**src/rtl/gate_pkg.sv**
```systemverilog
// Shared opcode encoding and single-bit gate evaluation for the gate unit arbiter.
package gate_pkg;

  typedef enum logic [1:0] {
    OP_NOR = 2'b00,
    OP_AND = 2'b01,
    OP_OR  = 2'b10,
    OP_XOR = 2'b11
  } opcode_t;

  function automatic logic gate_eval(opcode_t op, logic a, logic b);
    logic r;
    case (op)
      OP_NOR:  r = ~(a | b);
      OP_AND:  r = a & b;
      OP_OR:   r = a | b;
      default: r = a ^ b;
    endcase
    return r;
  endfunction

endpackage

```
**src/rtl/gate_unit_arbiter_rr_arbiter.sv**
```systemverilog
// Combinational round-robin arbiter: first asserted request at or after ptr wins.
module rr_arbiter #(
  parameter int N = 4
) (
  input  logic [N-1:0]         req,
  input  logic [$clog2(N)-1:0] ptr,
  input  logic                 enable,
  output logic [N-1:0]         grant,
  output logic [$clog2(N)-1:0] grant_idx
);

  localparam int unsigned NU = N;
  localparam int IW = $clog2(N);

  logic        found;
  int unsigned idx;

  always_comb begin
    grant     = '0;
    grant_idx = '0;
    found     = 1'b0;
    idx       = 0;
    for (int unsigned k = 0; k < NU; k++) begin
      idx = (32'(ptr) + k) % NU;
      if (!found && enable && req[idx]) begin
        found      = 1'b1;
        grant[idx] = 1'b1;
        grant_idx  = IW'(idx);
      end
    end
  end

endmodule

```
**src/rtl/gate_unit_arbiter.sv**
```systemverilog
// Round-robin sharing of one registered bitwise gate unit behind a single-entry output buffer.
module gate_unit_arbiter
  import gate_pkg::*;
#(
  parameter int NUM_REQ = 4,
  parameter int WIDTH   = 8,
  parameter int CNT_W   = 16
) (
  input  logic                       clk,
  input  logic                       rst_n,
  input  logic [NUM_REQ-1:0]         req_valid,
  output logic [NUM_REQ-1:0]         req_ready,
  input  logic [2*NUM_REQ-1:0]       req_op,
  input  logic [WIDTH*NUM_REQ-1:0]   req_a,
  input  logic [WIDTH*NUM_REQ-1:0]   req_b,
  output logic                       rsp_valid,
  input  logic                       rsp_ready,
  output logic [WIDTH-1:0]           rsp_data,
  output logic [$clog2(NUM_REQ)-1:0] rsp_id,
  output logic [CNT_W-1:0]           grant_count
);

  localparam int ID_W = $clog2(NUM_REQ);

  localparam logic [0:0] ST_EMPTY = 1'b0;
  localparam logic [0:0] ST_FULL  = 1'b1;

  logic [0:0]         state;
  logic [ID_W-1:0]    ptr;
  logic               can_accept;
  logic               accept;
  logic [NUM_REQ-1:0] grant;
  logic [ID_W-1:0]    grant_idx;
  logic [WIDTH-1:0]   a_sel;
  logic [WIDTH-1:0]   b_sel;
  logic [WIDTH-1:0]   result;
  opcode_t            op_sel;
  int unsigned        sel;

  // Reset gating keeps req_ready low while rst_n is held, even though the buffer reads EMPTY.
  assign can_accept = rst_n && ((state == ST_EMPTY) || rsp_ready);

  rr_arbiter #(
    .N(NUM_REQ)
  ) u_rr (
    .req       (req_valid),
    .ptr       (ptr),
    .enable    (can_accept),
    .grant     (grant),
    .grant_idx (grant_idx)
  );

  assign req_ready = grant;
  assign accept    = |grant;
  assign rsp_valid = (state == ST_FULL);

  always_comb begin
    sel    = 32'(grant_idx);
    a_sel  = req_a[sel*WIDTH +: WIDTH];
    b_sel  = req_b[sel*WIDTH +: WIDTH];
    op_sel = opcode_t'(req_op[2*sel +: 2]);
    result = '0;
    for (int unsigned i = 0; i < WIDTH; i++) begin
      result[i] = gate_eval(op_sel, a_sel[i], b_sel[i]);
    end
  end

  always_ff @(posedge clk or negedge rst_n) begin
    if (!rst_n) begin
      state       <= ST_EMPTY;
      ptr         <= '0;
      rsp_data    <= '0;
      rsp_id      <= '0;
      grant_count <= '0;
    end else if (accept) begin
      state    <= ST_FULL;
      rsp_data <= result;
      rsp_id   <= grant_idx;
      ptr      <= (grant_idx == ID_W'(NUM_REQ - 1)) ? '0 : grant_idx + 1'b1;
      if (grant_count != '1) begin
        grant_count <= grant_count + 1'b1;
      end
    end else if ((state == ST_FULL) && rsp_ready) begin
      state <= ST_EMPTY;
    end
  end

endmodule

```
**config.mk**
```make
export PLATFORM = ihp-sg13g2
export DESIGN_NAME = gate_unit_arbiter
export DESIGN_NICKNAME = d
export VERILOG_FILES = /design/src/rtl/gate_pkg.sv /design/src/rtl/gate_unit_arbiter_rr_arbiter.sv /design/src/rtl/gate_unit_arbiter.sv
export SDC_FILE = /design/constraint.sdc
export NUM_CORES = 1
export LEC_CHECK = 0
export ABC_AREA = 1
export BUFFER_PORTS_ARGS = -buffer_cell sg13g2_buf_4
export CAP_MARGIN = 20
export CORE_ASPECT_RATIO = 0.7
export CORE_MARGIN = 35
export CORE_UTILIZATION = 40
export DETAILED_ROUTE_END_ITERATION = 10
export PLACE_DENSITY = 0.65
export SLEW_MARGIN = 30
export SYNTH_ARGS = -nofsm -noshare
export SYNTH_HDL_FRONTEND = slang
export SYNTH_SLANG_ARGS = --single-unit
```
**constraint.sdc**
```tcl
create_clock -name clk -period 3.57 [get_ports clk]
set_clock_uncertainty 0.15 [all_clocks]
set_input_delay 1.071 -clock clk [delete_from_list [all_inputs] [get_ports clk]]
set_output_delay 1.071 -clock clk [all_outputs]
set_load 0.01 [all_outputs]
```
**ihp-sg13g2_excerpts/config.mk**
```make
# Some lines of ihp-sg13g2/config.mk
# A value set with ?= is a default, which the design's own settings replace.
export DONT_USE_CELLS += \
sg13g2_lgcp_1 \
sg13g2_sighold \
sg13g2_slgcp_1 \
sg13g2_dfrbp_2
export CORE_MARGIN ?= 17.5
export PLACE_DENSITY ?= 0.65
export MIN_ROUTING_LAYER    ?= Metal2
export MAX_ROUTING_LAYER    ?= Metal5
```
**ihp-sg13g2_excerpts/tech.lef**
```lef
# Some lines of ihp-sg13g2/lef/sg13g2_tech.lef
LAYER Metal2
  TYPE ROUTING ;
  DIRECTION VERTICAL ;
  PITCH 0.48 ;
  WIDTH 0.20 ;
END Metal2
LAYER Metal3
  TYPE ROUTING ;
  DIRECTION HORIZONTAL ;
  PITCH 0.42 ;
  WIDTH 0.20 ;
END Metal3
LAYER Metal4
  TYPE ROUTING ;
  DIRECTION VERTICAL ;
  PITCH 0.48 ;
  WIDTH 0.20 ;
END Metal4
LAYER Metal5
  TYPE ROUTING ;
  DIRECTION HORIZONTAL ;
  PITCH 0.42 ;
  WIDTH 0.20 ;
END Metal5
# Some lines of ihp-sg13g2/lef/sg13g2_stdcell.lef
SITE CoreSite
  CLASS CORE ;
  SIZE 0.48 BY 3.78 ;
END CoreSite
```
**ihp-sg13g2_excerpts/setRC.tcl**
```tcl
# Some lines of ihp-sg13g2/setRC.tcl
# kohm/um and pF/um, for estimates until the routed wires are extracted.
set_layer_rc -layer Metal2 -resistance 2.53519E-03 -capacitance 1.69121E-04
set_layer_rc -layer Metal3 -resistance 1.54329E-03 -capacitance 1.82832E-04
set_layer_rc -layer Metal4 -resistance 6.31424E-04 -capacitance 1.66454E-04
set_layer_rc -layer Metal5 -resistance 6.84051E-04 -capacitance 8.57431E-05
set_wire_rc -signal -resistance 2.07259E-03 -capacitance 1.73072E-04
set_wire_rc -clock -resistance 2.48603E-03 -capacitance 1.44812E-04
```
**ihp-sg13g2_excerpts/cells.lib**
```liberty
/* Excerpt of the cell library that the flow read, with its values unchanged. Cells: for some kinds
   of gate, the type with the most total area after synthesis of the first run. Some cells of the
   worst setup path after layout of the first run are included. Some of that path's arcs have their
   delay table, with only the index points near the path's slews and loads. Further tables are
   examples, with their first few index points only. Other cells, attributes and tables are omitted.
   */
/* ihp-sg13g2/lib/sg13g2_stdcell_typ_1p20V_25C.lib */
library (sg13g2_stdcell_typ_1p20V_25C) {
  delay_model : table_lookup;
  capacitive_load_unit (1,pf);
  leakage_power_unit : "1pW";
  time_unit : "1ns";
  voltage_unit : "1V";
  nom_temperature : 25;
  nom_voltage : 1.2;
  operating_conditions (sg13g2_stdcell_typ_1p20V_25C) {
    process : 1;
    temperature : 25;
    voltage : 1.2;
  }
  power_lut_template (POWER_7x7ds1) {
    variable_1 : input_transition_time;
    variable_2 : total_output_net_capacitance;
  }
  lu_table_template (TIMING_DELAY_7x7ds1) {
    variable_1 : input_net_transition;
    variable_2 : total_output_net_capacitance;
  }
  power_lut_template (passive_POWER_7x1ds1) {
    variable_1 : input_transition_time;
  }
  cell (sg13g2_a21oi_2) {
    area : 14.5152;
    pin (Y) {
      direction : "output";
      function : "!((A1*A2)+B1)";
      max_capacitance : 0.6;
      timing () {
        related_pin : "A2";
        timing_sense : negative_unate;
        timing_type : combinational;
        cell_rise (TIMING_DELAY_7x7ds1) {
          index_1 ("0.0966, 0.174, 0.3294");
          index_2 ("0.001, 0.0468");
          values ( \
            "0.0785486, 0.218856", \
            "0.0945351, 0.246691", \
            "0.115043, 0.29586" \
          );
        }
      }
    }
    pin (A1) {
      direction : "input";
      capacitance : 0.00581304;
    }
    pin (A2) {
      direction : "input";
      capacitance : 0.00608028;
    }
    pin (B1) {
      direction : "input";
      capacitance : 0.00564011;
    }
  }
  cell (sg13g2_buf_4) {
    area : 14.5152;
    pin (X) {
      direction : "output";
      function : "A";
      max_capacitance : 1.2;
      timing () {
        related_pin : "A";
        timing_sense : positive_unate;
        timing_type : combinational;
        cell_fall (TIMING_DELAY_7x7ds1) {
          index_1 ("0.0186, 0.0966");
          index_2 ("0.001, 0.0936");
          values ( \
            "0.0624446, 0.126646", \
            "0.0998451, 0.165055" \
          );
        }
      }
    }
    pin (A) {
      direction : "input";
      capacitance : 0.00370215;
    }
  }
  cell (sg13g2_buf_8) {
    area : 23.5872;
    cell_leakage_power : 692.69;
    pin (X) {
      direction : "output";
      function : "A";
      max_capacitance : 2.4;
    }
    pin (A) {
      direction : "input";
      capacitance : 0.00856578;
    }
  }
  cell (sg13g2_dfrbpq_1) {
    area : 48.9888;
    cell_leakage_power : 510.516;
    pin (Q) {
      direction : "output";
      function : "IQ";
      max_capacitance : 0.3;
    }
    pin (CLK) {
      direction : "input";
      capacitance : 0.00276968;
      internal_power () {
        rise_power (passive_POWER_7x1ds1) {
          index_1 ("0.0186, 0.0966, 0.174");
          values ( \
            "0.0110468, 0.0106605, 0.0106869" \
          );
        }
      }
    }
    pin (D) {
      direction : "input";
      capacitance : 0.00141962;
    }
    pin (RESET_B) {
      direction : "input";
      capacitance : 0.00508666;
    }
    ff (IQ,IQN) {
      clear : "RESET_B'";
      clocked_on : "CLK";
      next_state : "D";
    }
  }
  cell (sg13g2_inv_1) {
    area : 5.4432;
    cell_leakage_power : 63.0032;
    pin (Y) {
      direction : "output";
      function : "!(A)";
      max_capacitance : 0.3;
    }
    pin (A) {
      direction : "input";
      capacitance : 0.00286745;
    }
  }
  cell (sg13g2_inv_2) {
    area : 7.2576;
    pin (Y) {
      direction : "output";
      function : "!(A)";
      max_capacitance : 0.6;
      timing () {
        related_pin : "A";
        timing_sense : negative_unate;
        timing_type : combinational;
        cell_fall (TIMING_DELAY_7x7ds1) {
          index_1 ("0.0186, 0.0966");
          index_2 ("0.001, 0.0468");
          values ( \
            "0.0173028, 0.0716669", \
            "0.0342181, 0.117249" \
          );
        }
      }
    }
    pin (A) {
      direction : "input";
      capacitance : 0.00567488;
    }
  }
  cell (sg13g2_nand2_1) {
    area : 7.2576;
    cell_leakage_power : 81.2456;
    pin (Y) {
      direction : "output";
      function : "!(A*B)";
      max_capacitance : 0.3;
      timing () {
        related_pin : "A";
        timing_sense : negative_unate;
        timing_type : combinational;
        cell_rise (TIMING_DELAY_7x7ds1) {
          index_1 ("0.0186, 0.0966, 0.174, 0.3294");
          index_2 ("0.001, 0.0234, 0.039");
          values ( \
            "0.022718, 0.0868603, 0.130096", \
            "0.0437056, 0.129513, 0.174291", \
            "0.0541793, 0.163308, 0.213434", \
            "0.0673349, 0.215685, 0.278617" \
          );
        }
      }
      internal_power () {
        related_pin : "B";
        rise_power (POWER_7x7ds1) {
          index_1 ("0.0186, 0.0966, 0.174");
          index_2 ("0.001, 0.0234");
          values ( \
            "0.00191815, 0.00206323", \
            "0.00176814, 0.00192937", \
            "0.00188254, 0.00186873" \
          );
        }
      }
    }
    pin (A) {
      direction : "input";
      capacitance : 0.00288593;
    }
    pin (B) {
      direction : "input";
      capacitance : 0.00297812;
    }
  }
  cell (sg13g2_nand2_2) {
    area : 10.8864;
    pin (Y) {
      direction : "output";
      function : "!(A*B)";
      max_capacitance : 0.6;
      timing () {
        related_pin : "B";
        timing_sense : negative_unate;
        timing_type : combinational;
        cell_rise (TIMING_DELAY_7x7ds1) {
          index_1 ("0.0186, 0.0966, 0.174");
          index_2 ("0.001, 0.0468, 0.078");
          values ( \
            "0.0246127, 0.0903247, 0.133784", \
            "0.0487727, 0.133504, 0.17829", \
            "0.0611994, 0.168046, 0.21761" \
          );
        }
      }
    }
    pin (A) {
      direction : "input";
      capacitance : 0.00559162;
    }
    pin (B) {
      direction : "input";
      capacitance : 0.00571313;
    }
  }
  cell (sg13g2_nand3_1) {
    area : 9.072;
    pin (Y) {
      direction : "output";
      function : "!(A*B*C)";
      max_capacitance : 0.3;
      timing () {
        related_pin : "A";
        timing_sense : negative_unate;
        timing_type : combinational;
        cell_fall (TIMING_DELAY_7x7ds1) {
          index_1 ("0.0966, 0.174");
          index_2 ("0.001, 0.0234, 0.039");
          values ( \
            "0.0694206, 0.217081, 0.310674", \
            "0.0856332, 0.252329, 0.347774" \
          );
        }
      }
    }
    pin (A) {
      direction : "input";
      capacitance : 0.00287977;
    }
    pin (B) {
      direction : "input";
      capacitance : 0.00300949;
    }
    pin (C) {
      direction : "input";
      capacitance : 0.00297917;
    }
  }
  cell (sg13g2_nor2_1) {
    area : 7.2576;
    cell_leakage_power : 82.9235;
    pin (Y) {
      direction : "output";
      function : "!(A+B)";
      max_capacitance : 0.3;
      timing () {
        related_pin : "B";
        timing_sense : negative_unate;
        timing_type : combinational;
        cell_rise (TIMING_DELAY_7x7ds1) {
          index_1 ("0.0186, 0.0966, 0.174");
          index_2 ("0.001, 0.0234");
          values ( \
            "0.0354437, 0.167884", \
            "0.0583183, 0.203188", \
            "0.0706742, 0.236449" \
          );
        }
      }
    }
    pin (A) {
      direction : "input";
      capacitance : 0.00304068;
    }
    pin (B) {
      direction : "input";
      capacitance : 0.00291906;
    }
  }
}
```
[Yosys cells after proc, flatten, opt, wreduce, memory -nomap -nowiden]
Index checks and enable logic that the tools add are counted.
W data, S select, Z words.
Operators by class
  add/subtract/negate cells: 5
  magnitude comparators: 8
  equal/unequal tests: 4
  shift operators: 3
  muxes and demuxes: 38
  bitwise gates (word level): 36
  reductions and logical operators: 21
Operators by type and width (number)
  $shiftx A32 B6 Y8: 2
  $pmux W1 S3: 8
  $add A16 B1 Y16 const B: 1
  $mux W4: 4
  $ne A16 B16 Y1 const B: 1
  $logic_and A1 B1 Y1: 13
  $mux W1: 13
  $lt A2 B3 Y1 const B: 4
  $or A4 B4 Y4: 3
  $mux W2: 5
  $not A1 Y1: 9
  $and A1 B1 Y1: 8
  $bmux W1 S2: 4
  $demux W1 S2: 4
  $ge A2 B1 Y1 const B: 4
  $or A1 B1 Y1: 8
  $shiftx A8 B4 Y2: 1
  $xor A1 B1 Y1: 8
  $add A2 B1 Y2 const B: 2
  $add A2 B2 Y2 const B: 2
  $eq A2 B2 Y1 const B: 2
  $reduce_or A4 Y1: 1
  $logic_not A1 Y1: 3
  $eq A2 B1 Y1 const B: 1
  other kinds (4): 4
Storage, ports and cells
  register bits after elaboration: 29
  bits of input ports: 79
  output and inout port bits: 31
  word-level logic and storage cells: 120

[Depth between registers and ports, before layout]
Gate-level depths: netlist of the first run.
  word-level depth: 21
  gate-level depth with buffers: 22
  mapped depth without buffers: 19

[Modules after synthesis]
A second synthesis of the first run with hierarchy kept.
Unflattened totals
  cells, all modules: 441
  area total of the unflattened synthesis: 4893.4 µm²
Modules (own cells, without submodules)
  gate_unit_arbiter: times used 1, cells an instance 362, area an instance 4205.8 µm², seq. area each 1420.7 µm²
  rr_arbiter: times used 1, cells an instance 79, area an instance 687.7 µm², seq. area each 0.0 µm²

[Worst setup path after synthesis of the first run]
Ideal clock, no wire load.
  kind: input to output
  from: input req_valid[3]
  to: output req_ready[3]
  arrival: 1940 ps
  required time: 2349 ps
  path slack: 409 ps
  cell stages on the path: 10
  buffers on the path: 1
  cells stage by stage: nand2_1 -> nand3_1 -> a21oi_2 -> nand3_1 -> nor2b_2 -> nand2_2 -> nand2_2 -> buf_8 -> inv_2 -> nor2_1
Between the ends
  cells in the longest elaborated chain, start to end: 16
  elaborated cells on any way between the ends: 28
  classes of those cells: 15 x mux; 3 x bitwise; 10 x reduce/logical
RTL lines
  from (decl): RTL line gate_unit_arbiter.sv:11  | input logic [NUM_REQ-1:0] req_valid,
  $bmux W1 S2: RTL line gate_unit_arbiter_rr_arbiter.sv:25  | if (!found && enable && req[idx]) begin
  $mux W1 (not written as such): RTL line gate_unit_arbiter_rr_arbiter.sv:25
  $logic_and A1 B1 Y1: RTL line gate_unit_arbiter_rr_arbiter.sv:25
  $mux W1: RTL line gate_unit_arbiter_rr_arbiter.sv:25
  $logic_not A1 Y1: RTL line gate_unit_arbiter_rr_arbiter.sv:25
  $logic_and A1 B1 Y1 (2 in series): RTL line gate_unit_arbiter_rr_arbiter.sv:25
  $mux W1: RTL line gate_unit_arbiter_rr_arbiter.sv:25
  $logic_not A1 Y1: RTL line gate_unit_arbiter_rr_arbiter.sv:25
  $logic_and A1 B1 Y1 (2 in series): RTL line gate_unit_arbiter_rr_arbiter.sv:25
  $mux W1: RTL line gate_unit_arbiter_rr_arbiter.sv:25
  $logic_not A1 Y1: RTL line gate_unit_arbiter_rr_arbiter.sv:25
  $logic_and A1 B1 Y1 (2 in series): RTL line gate_unit_arbiter_rr_arbiter.sv:25
  $mux W4 (*): RTL line gate_unit_arbiter_rr_arbiter.sv:25
  to (decl): RTL line gate_unit_arbiter.sv:12  | output logic [NUM_REQ-1:0] req_ready,
Mark *: on every way between the ends. The rest lies on a longest branch, timed or not. The select of a mux whose other input is x is not followed.

[Worst setup path in the final report of the first run]
Same ends and word-level chain as after synthesis.

[Cells and area after synthesis of the first run, for the excerpt's cell types]
Instances and area
  dfrbpq_1: number 29, total area 1420.7 µm²
  nand2_1: number 133, total area 965.3 µm²
  nand3_1: number 93, total area 843.7 µm²
  nor2_1: number 35, total area 254.0 µm²
  inv_1: number 40, total area 217.7 µm²
  buf_8: number 7, total area 165.1 µm²
  nand2_2: number 8, total area 87.1 µm²
  a21oi_2: number 1, total area 14.5 µm²
  inv_2: number 2, total area 14.5 µm²
  types not in the excerpt (17): number 92, total area 919.9 µm²
  all cells: number 440, total area 4902.5 µm²

[Slew, load and delay along the final worst setup path of the first run]
Loads are pin plus wire capacitance. Wire resistance can move a delay away from a plain table lookup.
Start of the path
  kind: input to output
  arrival at the input port: 1.0710 ns
Arc by arc
  buf_4: arc A to X, transitions fall to fall, input wire delay 0.0001 ns, input slew 0.0001 ns, fanout 2, load capacitance 0.0081 pF, arc delay 0.0585 ns, arrival at the output 1.1295 ns
  nand2_1: arc B to Y, transitions fall to rise, input wire delay 0.0001 ns, input slew 0.0207 ns, fanout 2, load capacitance 0.0083 pF, arc delay 0.0480 ns, arrival at the output 1.1776 ns
  nand3_1: arc B to Y, transitions rise to fall, input wire delay 0.0000 ns, input slew 0.0614 ns, fanout 2, load capacitance 0.0103 pF, arc delay 0.1254 ns, arrival at the output 1.3031 ns
  a21oi_2: arc A2 to Y, transitions fall to rise, input wire delay 0.0000 ns, input slew 0.1092 ns, fanout 6, load capacitance 0.0243 pF, arc delay 0.1533 ns, arrival at the output 1.4564 ns
  nand3_1: arc A to Y, transitions rise to fall, input wire delay 0.0002 ns, input slew 0.1286 ns, fanout 3, load capacitance 0.0139 pF, arc delay 0.1659 ns, arrival at the output 1.6225 ns
  nand2_1: arc A to Y, transitions fall to rise, input wire delay 0.0002 ns, input slew 0.1465 ns, fanout 1, load capacitance 0.0071 pF, arc delay 0.0778 ns, arrival at the output 1.7005 ns
  nand2_2: arc A to Y, transitions rise to fall, input wire delay 0.0001 ns, input slew 0.0601 ns, fanout 4, load capacitance 0.0173 pF, arc delay 0.0786 ns, arrival at the output 1.7791 ns
  nand2_2: arc B to Y, transitions fall to rise, input wire delay 0.0001 ns, input slew 0.0671 ns, fanout 3, load capacitance 0.0143 pF, arc delay 0.0620 ns, arrival at the output 1.8412 ns
  inv_2: arc A to Y, transitions rise to fall, input wire delay 0.0001 ns, input slew 0.0488 ns, fanout 5, load capacitance 0.0216 pF, arc delay 0.0531 ns, arrival at the output 1.8944 ns
  nor2_1: arc B to Y, transitions fall to rise, input wire delay 0.0002 ns, input slew 0.0434 ns, fanout 1, load capacitance 0.0051 pF, arc delay 0.0678 ns, arrival at the output 1.9624 ns
  buf_4: arc A to X, transitions rise to rise, input wire delay 0.0000 ns, input slew 0.0630 ns, fanout 1, load capacitance 0.0158 pF, arc delay 0.1067 ns, arrival at the output 2.0692 ns
At the end point
  arrival: 2.0695 ns
  required time: 2.3490 ns
  path slack: 0.2795 ns

==> results.sh, run 1 <==
export IMPL_status="complete, no violations"
export IMPL_clk_pin_slew_ps=40
export IMPL_synth_compound_area_share_pct=4.44
export IMPL_vias=2994
export IMPL_grt_total_usage_pct=5.81
export IMPL_synth_seq_area_share_pct=29.0
export IMPL_synth_comb_area_leader="simple AND/OR/NAND/NOR gates"
export IMPL_yosys_area_top_type="dfrbpq_1"
export IMPL_grt_pass1_vias=3233
export IMPL_worst_pin_slew_ps=265
export IMPL_worstPathArrival_ps=2070
export IMPL_remaining_drc_errors=0
export IMPL_synthCells=440
export IMPL_ant_nets=0
export IMPL_die_y_um=163
export IMPL_clkLatencyLatePin_ps=210
export IMPL_syn_to_final_growth_pct=34.9
export IMPL_fanout_violations=0
export IMPL_yosysUniqueCellTypes=26
export IMPL_max_clock_freq_mhz=304
export IMPL_wl_per_cell_um=24.9
export IMPL_nets=653
export IMPL_cts_buffers=9
export IMPL_drive_gt1_share_pct=23.8
export IMPL_place_gp_congestion=0.549
export IMPL_rr_endpoint="rsp_data[1]"
export IMPL_first_pass_iters=6
export IMPL_syn_nets=519
export IMPL_finalCriticalPeriod_ps=3290
export IMPL_critPathLaunch="req_valid[3]"
export IMPL_io_buffers=109
export IMPL_via_per_inst=5.21
export IMPL_setup_tns_ps=0
export IMPL_critPathRequiredTime_ps=2350
export IMPL_clock_path_buffers=2
export IMPL_cp_max_fo=6
export IMPL_grt_overflow=0
export IMPL_end_kind="output pin"
export IMPL_rr_worst_depth=21
export IMPL_antenna_found_initial=0
export IMPL_grt_use_metal3_pct=8.61
export IMPL_tap_cell_count=0
export IMPL_ys_warn_count=1
export IMPL_finalSetupViolations=0
export IMPL_cts_tree="built"
export IMPL_hold_viol_final=0
export IMPL_synth_xor_area_share_pct=3.26
export IMPL_die_w_um=202
export IMPL_initial_utilization_pct=42.7
export IMPL_io_pins=110
export IMPL_cts_hold_fix_buffers=0
export IMPL_finalMaxSlewViolations=0
export IMPL_antenna_cells=0
export IMPL_netlist_area_um2=4900
export IMPL_startpoint_type="primary input"
export IMPL_core_area_um2=11500
export IMPL_h_tree_depth=3
export IMPL_synth_mux_area_share_pct=0
export IMPL_fill_cells=714
export IMPL_clock_root_buffer="buf_4"
export IMPL_endpoint="req_ready[3]"
export IMPL_synth_top_area_share_pct=29.0
export IMPL_postSynthAreaPerCell_um2=11.1
export IMPL_synthSimpleGateAreaFrac_pct=52.7
export IMPL_relSlewSlack_pct=89.4
export IMPL_grt_max_degree=9
export IMPL_cap_violations=0
export IMPL_cts_resized=0
export IMPL_metal2_usage_pct=15.4
export IMPL_grt_pass1_wl_mm=21.9
export IMPL_critPathKind="primary input to output pin"
export IMPL_cts_sinks=29
export IMPL_use_metal4_pct=0
export IMPL_synthTopCellsByArea="dfrbpq_1 29%, nand2_1 20%, nand3_1 17%, nor2_1 5.2%, nand2b_1 5.0%"
export IMPL_drt_iter0_drc=136
export IMPL_place_hpwl_mm=12.6
export IMPL_ys_ff_latch=29
export IMPL_rows=23
export IMPL_r2r_setup_slack_ps=830
export IMPL_busiest_layer="Metal2"
export IMPL_wirelength_mm=14.3
export IMPL_fp_dieArea_um2=32900
export IMPL_rr_startpoint="ptr[0]"
export IMPL_postCtsSetupBuffers=0
export IMPL_finalCritPeriodShare_pct=92.2
export IMPL_hp_class="register to register"
export IMPL_rsz0062_at_grt="no"
## cells in the final DEF (no fill, tap or decap), types with 2 or more instances in the layout
| cell | netlist | final |
|---|---|---|
| inv_2 | 2 | 2 |
| buf_1 | 9 | 33 |
| dfrbpq_1 | 29 | 29 |
| inv_4 | 3 | 3 |
| nand2_1 | 133 | 133 |
| nor2_2 | 4 | 4 |
| a21o_1 | 3 | 3 |
| nand3b_1 | 3 | 3 |
| nand2_2 | 8 | 8 |
| o21ai_1 | 9 | 9 |
| inv_1 | 40 | 43 |
| buf_4 | 0 | 118 |
| a21oi_1 | 8 | 8 |
| nor3_1 | 2 | 2 |
| xor2_1 | 2 | 2 |
| nor2b_1 | 4 | 4 |
| xnor2_1 | 9 | 9 |
| nand2b_1 | 27 | 27 |
| and2_1 | 3 | 3 |
| nor2_1 | 35 | 35 |
| nand3_1 | 93 | 93 |
## critical path, stage by stage
cell     delay [ps]
buf_4            60
nand2_1          50
nand3_1         130
a21oi_2         150
nand3_1         170
nand2_1          80
nand2_2          80
nand2_2          60
inv_2            50
nor2_1           70
buf_4           110
## area by class of cell
cell class                 count  area, µm²  share of cell area [%]
timing repair buffer         142       1820                    27.5
clock inverter                 3       16.3                   0.247
sequential                    29       1420                    21.5
multi-input combinational    347       2960                    44.7
clock buffer                   9        131                    1.98
inverter                      45        265                    4.01
## Yosys cell counts
master    number
nand3_1       93
buf_8          7
nor2_1        35
o21ai_1        9
nor3_1         2
nand2_2        8
xor2_1         2
a21o_1         3
inv_4          3
buf_1          9
nor2b_1        4
xnor2_1        9
a21oi_1        8
nor2b_2        1
and2_1         3
inv_2          2
dfrbpq_1      29
inv_1         40
nand3b_1       3
nand2_1      133
nor2_2         4
a22oi_1        1
buf_2          3
a21oi_2        1
nand2b_1      27
nor4_1         1
## state kept, by name, indices dropped and copies added (netlist names)
name,count
grant_count,16
rsp_valid,1
ptr,2
rsp_id,2
rsp_data,8
## stage by stage
stage | setup slack, ps | util [%] | hold WS (ps) | instances | instance area, µm²
after global routing | 125 | 57.6 | 158 | 575 | 6610
after detailed placement | 278 | 56.3 | 137 | 563 | 6470
after CTS | 272 | 57.6 | 148 | 575 | 6610
after global placement | 323 | 56.3 | 135 | 563 | 6470
after floorplan | 409 | - | 139 | 440 | 4900
final | 280 | 57.6 | 148 | 575 | 6610
## kinds of logic after synthesis
family | Yosys count
simple gates | 314
buf+inv | 64
flops | 29
compound gates | 22
xor+xnor | 11
## how the worst min path moves through the flow
stage | from | endpoint | slack (ps) | cells past startpoint
4_1_cts | grant_count[13] | grant_count[13] | 150 | 1
3_5_place_dp | grant_count[13] | grant_count[13] | 140 | 1
5_1_grt | grant_count[13] | grant_count[13] | 160 | 1
6_report | grant_count[13] | grant_count[13] | 150 | 1
2_1_floorplan | grant_count[10] | grant_count[10] | 140 | 1
3_3_place_gp | grant_count[13] | grant_count[13] | 140 | 1
## per-layer routing
layer   wire length [µm]  vias to the layer above
Metal1                 -                     1682
Metal2              8330                     1284
Metal5                21                        -
Metal3              5780                       26
Metal4               170                        2
Power of run 1 is left out: the tool's default activity adds up to more than one toggle a clock period on the data nets, which glitch-free logic cannot reach.
==> run 2, diff against run 1 <==
CORE_UTILIZATION = 50   (was 40)
PLACE_DENSITY = 0.79   (was 0.65)
==> run 2 against run 1 <==
  * Routed wire length is 1.9% higher
  * Global-route usage up 0.95 points
  * Design area is 0.11% lower
  * Sequential share of layout area hardly changed
==> results.sh, run 2 (synthesized netlist as in run 1, its figures left out) <==
export IMPL_grt_total_usage_pct=6.76
export IMPL_drive_gt1_share_pct=23.9
export IMPL_hp_class="register to register"
export IMPL_setup_tns_ps=0
export IMPL_grt_overflow=0
export IMPL_status="complete, no violations"
export IMPL_place_hpwl_mm=12.8
export IMPL_holdWs_ps=140
export IMPL_die_w_um=188
export IMPL_grt_pass1_vias=3190
export IMPL_endpoint="req_ready[3]"
export IMPL_r2r_setup_slack_ps=780
export IMPL_relSlewSlack_pct=89.6
export IMPL_critPathKind="primary input to output pin"
export IMPL_grt_max_degree=9
export IMPL_syn_to_final_growth_pct=34.8
export IMPL_remaining_drc_errors=0
export IMPL_rsz0062_at_grt="no"
export IMPL_finalMaxSlewViolations=0
export IMPL_startpoint_type="primary input"
export IMPL_rr_startpoint="ptr[0]"
export IMPL_finalCritPeriodShare_pct=94.4
export IMPL_end_kind="output pin"
export IMPL_fanout_violations=0
export IMPL_clock_path_buffers=2
export IMPL_rr_endpoint="rsp_data[1]"
export IMPL_cp_max_fo=8
export IMPL_clock_root_buffer="buf_4"
export IMPL_critPathRequiredTime_ps=2350
export IMPL_postCtsSetupBuffers=0
export IMPL_worst_pin_slew_ps=260
export IMPL_io_buffers=109
export IMPL_grt_pass1_wl_mm=22.4
export IMPL_initial_utilization_pct=52.3
export IMPL_top_regs="grant_count x16, rsp_data x8"
export IMPL_max_clock_freq_mhz=297
export IMPL_rr_worst_depth=21
export IMPL_largest_register="grant_count"
export IMPL_cts_tree="built"
export IMPL_via_per_inst=5.42
export IMPL_nets=652
export IMPL_wirelength_mm=14.6
export IMPL_post_place_ws_ps=205
export IMPL_io_pins=110
export IMPL_drt_iter0_drc=215
export IMPL_tap_cell_count=0
export IMPL_largest_reg_flops=16
export IMPL_cts_hold_fix_buffers=0
export IMPL_place_gp_congestion=0.559
export IMPL_critPathLaunch="req_valid[3]"
export IMPL_antenna_cells=0
export IMPL_core_area_um2=9370
export IMPL_cts_sinks=29
export IMPL_clkLatencyLatePin_ps=210
export IMPL_rows=21
export IMPL_layout_common_cells="133 x nand2_1, 118 x buf_4, 93 x nand3_1, 43 x inv_1, 35 x nor2_1"
export IMPL_final_common_cell="nand2_1"
export IMPL_metal4WireLength_um=495
export IMPL_clk_pin_slew_ps=40
export IMPL_h_tree_depth=3
export IMPL_hold_viol_final=0
export IMPL_first_pass_iters=4
export IMPL_cts_resized=0
export IMPL_cts_buffers=9
export IMPL_finalCriticalPeriod_ps=3370
export IMPL_wl_metal2_mm=8.21
export IMPL_die_y_um=153
export IMPL_wl_per_cell_um=25.4
export IMPL_fp_dieArea_um2=28800
export IMPL_finalSetupViolations=0
export IMPL_ant_nets=0
export IMPL_metal3_length_mm=5.87
export IMPL_antenna_found_initial=0
export IMPL_cap_violations=0
export IMPL_worstPathArrival_ps=2150
export IMPL_vias=3111
export IMPL_utilization_pct=70.5
export IMPL_setup_slack_ps=198
## run 2: worst max-delay path, stage by stage
cell and delay (ps):
buf_4 70, inv_1 30, nor2_1 50, nor2_1 60, nor2_1 120, nor2_2 90
inv_1 60, nand2_1 70, nand2_1 80, nand2_2 140, nand2_2 90, inv_2 60
nor2_1 60, buf_4 100
## run 2: layout make-up
cell class                 count  area, µm²
sequential                    29       1420
timing repair buffer         141       1810
multi-input combinational    347       2960
fill                         503       2770
inverter                      45        265
clock buffer                   9        131
clock inverter                 3       16.3
## run 2: per-stage QoR
step,std cells,area [µm²]
after floorplan,440,4900
after global placement,562,6460
after detailed placement,562,6460
after CTS,574,6610
after global routing,574,6610
final,574,6610
## run 2: routing by layer
metal	global-route usage [%]	part of all wire (%)	vias to the layer above
Metal3	10.1	40	83
Metal4	0.0298	3.4	0
Metal2	17.8	56	1347
Metal5	0	0	-
Metal1	-	-	1681
## run 2: how the worst min path moves through the flow
stage                     from               to  slack (ps)  cells after the start
3_5_place_dp   grant_count[10]  grant_count[10]         130                      1
6_report       grant_count[10]  grant_count[10]         140                      1
2_1_floorplan  grant_count[10]  grant_count[10]         140                      1
4_1_cts        grant_count[10]  grant_count[10]         150                      1
3_3_place_gp   grant_count[13]  grant_count[13]         130                      1
5_1_grt        grant_count[13]  grant_count[13]         160                      1
Power of run 2 is left out for the same reason.
==> run 3, diff against run 2 <==
PLACE_DENSITY = 0.77   (was 0.79)
SYNTH_HIERARCHICAL = 1   (was not set)
==> run 3 against run 2 <==
  * First-iteration DRC count decreased by 33%
  * Maximum frequency about the same
  * Register-to-register slack improved by 270 ps
  * Critical path type unchanged
  * Non-clock buffer count increased by 5
==> results.sh, run 3 <==
export IMPL_critPathLaunch="rst_n"
export IMPL_synthFlopType="dfrbpq_1"
export IMPL_hp_class="register to register"
export IMPL_swShare_pct=45.5
export IMPL_io_pins=110
export IMPL_cp_max_fo=7
export IMPL_place_hpwl_mm=12.3
export IMPL_netlist_area_um2=4890
export IMPL_fanout_violations=0
export IMPL_grt_total_usage_pct=6.46
export IMPL_ff_latch_area_um2=1420
export IMPL_syn_nets=520
export IMPL_cp_depth=10
export IMPL_combPwrFrac_pct=64.9
export IMPL_ys_warn_count=4
export IMPL_p_switching_uw=1080
export IMPL_worstPathArrival_ps=2150
export IMPL_worst_pin_slew_ps=316
export IMPL_drive_gt1_share_pct=26.6
export IMPL_grt_pass1_wl_mm=21.4
export IMPL_antenna_cells=0
export IMPL_r2r_setup_slack_ps=1050
export IMPL_fill_cells=488
export IMPL_relSlewSlack_pct=87.4
export IMPL_yosysUniqueCellTypes=24
export IMPL_p_leak_uw=0.214
export IMPL_cts_buffers=9
export IMPL_crit_buf_inv=4
export IMPL_setup_tns_ps=0
export IMPL_cts_hold_fix_buffers=0
export IMPL_finalCriticalPeriod_ps=3370
export IMPL_rsz0062_at_grt="no"
export IMPL_internal_power_uw=1300
export IMPL_utilization_pct=71.3
export IMPL_drt_iter0_drc=145
export IMPL_wl_per_cell_um=24.1
export IMPL_grt_pass1_vias=3193
export IMPL_clkPwrFrac_pct=7.4
export IMPL_fp_dieArea_um2=28800
export IMPL_die_w_um=188
export IMPL_wirelength_mm=14.0
export IMPL_io_buffers=109
export IMPL_cts_tree="built"
export IMPL_rows=21
export IMPL_grt_overflow=0
export IMPL_slowest_stage="a21oi_1"
export IMPL_place_gp_congestion=0.585
export IMPL_whs_path_depth=2
export IMPL_clk_pin_slew_ps=40
export IMPL_remaining_drc_errors=0
export IMPL_cap_violations=0
export IMPL_layout_common_cells="118 x buf_4, 111 x nand2_1, 71 x nand3_1, 63 x inv_1"
export IMPL_synth_seq_area_share_pct=29.0
export IMPL_p_per_area_nw_per_um2=357
export IMPL_hold_viol_final=0
export IMPL_grt_max_degree=9
export IMPL_synthTopCellsByArea="dfrbpq_1 29%, nand2_1 16%, nand3_1 13%, inv_1 6.7%, o21ai_1 6.5%"
export IMPL_rr_endpoint="grant_count[0]"
export IMPL_synthCells=441
export IMPL_status="complete, no violations"
export IMPL_nets=657
export IMPL_syn_to_final_growth_pct=36.5
export IMPL_hold_path_endpoint="rsp_data[5]"
export IMPL_critPathRequiredTime_ps=2350
export IMPL_largest_register="grant_count"
export IMPL_finalMaxSlewViolations=0
export IMPL_rr_startpoint="grant_count[0]"
export IMPL_peakVddDrop_uv=7180
export IMPL_min_from="rsp_data[5]"
export IMPL_max_clock_freq_mhz=296
export IMPL_tap_cell_count=0
export IMPL_clkLatencyLatePin_ps=220
export IMPL_seqPwrFrac_pct=27.7
export IMPL_cts_resized=0
export IMPL_clock_root_buffer="buf_4"
export IMPL_vias=3162
export IMPL_cp_top_family="simple AND/OR/NAND/NOR gates"
export IMPL_die_y_um=153
export IMPL_synth_top_area_share_pct=29.0
export IMPL_critPathKind="primary input to output pin"
export IMPL_finalSetupViolations=0
export IMPL_synth_most_common_cell="nand2_1"
export IMPL_initial_utilization_pct=52.2
export IMPL_multi_input_area_um2=2920
export IMPL_core_area_um2=9370
export IMPL_postSynthAreaPerCell_um2=11.1
export IMPL_largest_reg_flops=16
export IMPL_antenna_found_initial=0
export IMPL_final_common_cell="buf_4"
export IMPL_rr_worst_depth=11
export IMPL_ant_nets=0
export IMPL_first_pass_iters=4
export IMPL_postCtsSetupBuffers=0
export IMPL_finalCritPeriodShare_pct=94.5
export IMPL_end_kind="output pin"
export IMPL_cts_sinks=29
export IMPL_clock_path_buffers=2
export IMPL_top_regs="grant_count x16, rsp_data x8"
export IMPL_yosys_area_top_type="dfrbpq_1"
export IMPL_synth_common_cells="111 x nand2_1, 71 x nand3_1, 60 x inv_1"
export IMPL_startpoint_type="primary input"
export IMPL_cp_cell_sequence="buf_4, inv_1, a21oi_1, nand2_1, a21oi_2, nor3_2, buf_1, nand3_1, nand3_1, buf_4"
export IMPL_max_stage_delay_ps=190
export IMPL_via_per_inst=5.46
export IMPL_h_tree_depth=3
export IMPL_ys_ff_latch=29
[run 3: stage by stage]
stage	hold slack, ps	total power, µW	cell area (µm²)	setup WS (ps)	std cells
4_1_cts	147	2400	6680	220	579
5_1_grt	161	2610	6680	105	579
2_1_floorplan	144	1750	4890	621	441
6_report	145	2380	6680	197	579
3_5_place_dp	135	2210	6530	228	567
3_3_place_gp	133	2170	6530	303	567
[run 3: metal layers]
| metal | track usage (%) | wire, µm | up-vias |
|---|---|---|---|
| Metal2 | 15.7 | 7370 | 1384 |
| Metal4 | 0 | 304 | 0 |
| Metal5 | 0 | 0 | - |
| Metal3 | 10.7 | 6300 | 71 |
| Metal1 | - | - | 1707 |
[run 3: logic make-up (layout without fill, tap and decap cells)]
logic type	after synthesis	after routing	share of synthesized area [%]
flops	29	29	29.0
compound gates	66	66	12.6
simple gates	255	255	44.2
xor+xnor	10	10	2.97
buf+inv	81	219	11.2
[run 3: worst max-delay path by stage]
stage / endpoint / slack (ps)
after floorplan: req_ready[0] / 620
after global routing: req_ready[3] / 110
after global placement: req_ready[3] / 300
after CTS: req_ready[0] / 220
final: req_ready[0] / 200
after detailed placement: req_ready[0] / 230
[run 3: power by group through the flow]
stage          Sequential (µW)  Clock, µW  Combinational [µW]
2_1_floorplan              672          0                1080
6_report                   660        176                1550
4_1_cts                    661        181                1560
3_5_place_dp               666          0                1550
3_3_place_gp               663          0                1510
5_1_grt                    666        194                1750
[run 3: final cells by class]
cell class | instances | share of cell area (%)
clock buffer | 9 | 1.96
inverter | 61 | 5.00
clock inverter | 3 | 0.244
timing repair buffer | 146 | 27.8
multi-input combinational | 331 | 43.8
sequential | 29 | 21.3
[run 3: worst register-to-register path: cells and delay by family (launching register included)]
kind	cells	stage delay (ps)
buf+inv	1	250
flops	1	240
simple gates	10	1760
Note: power is estimated with default switching activity, not from simulation.
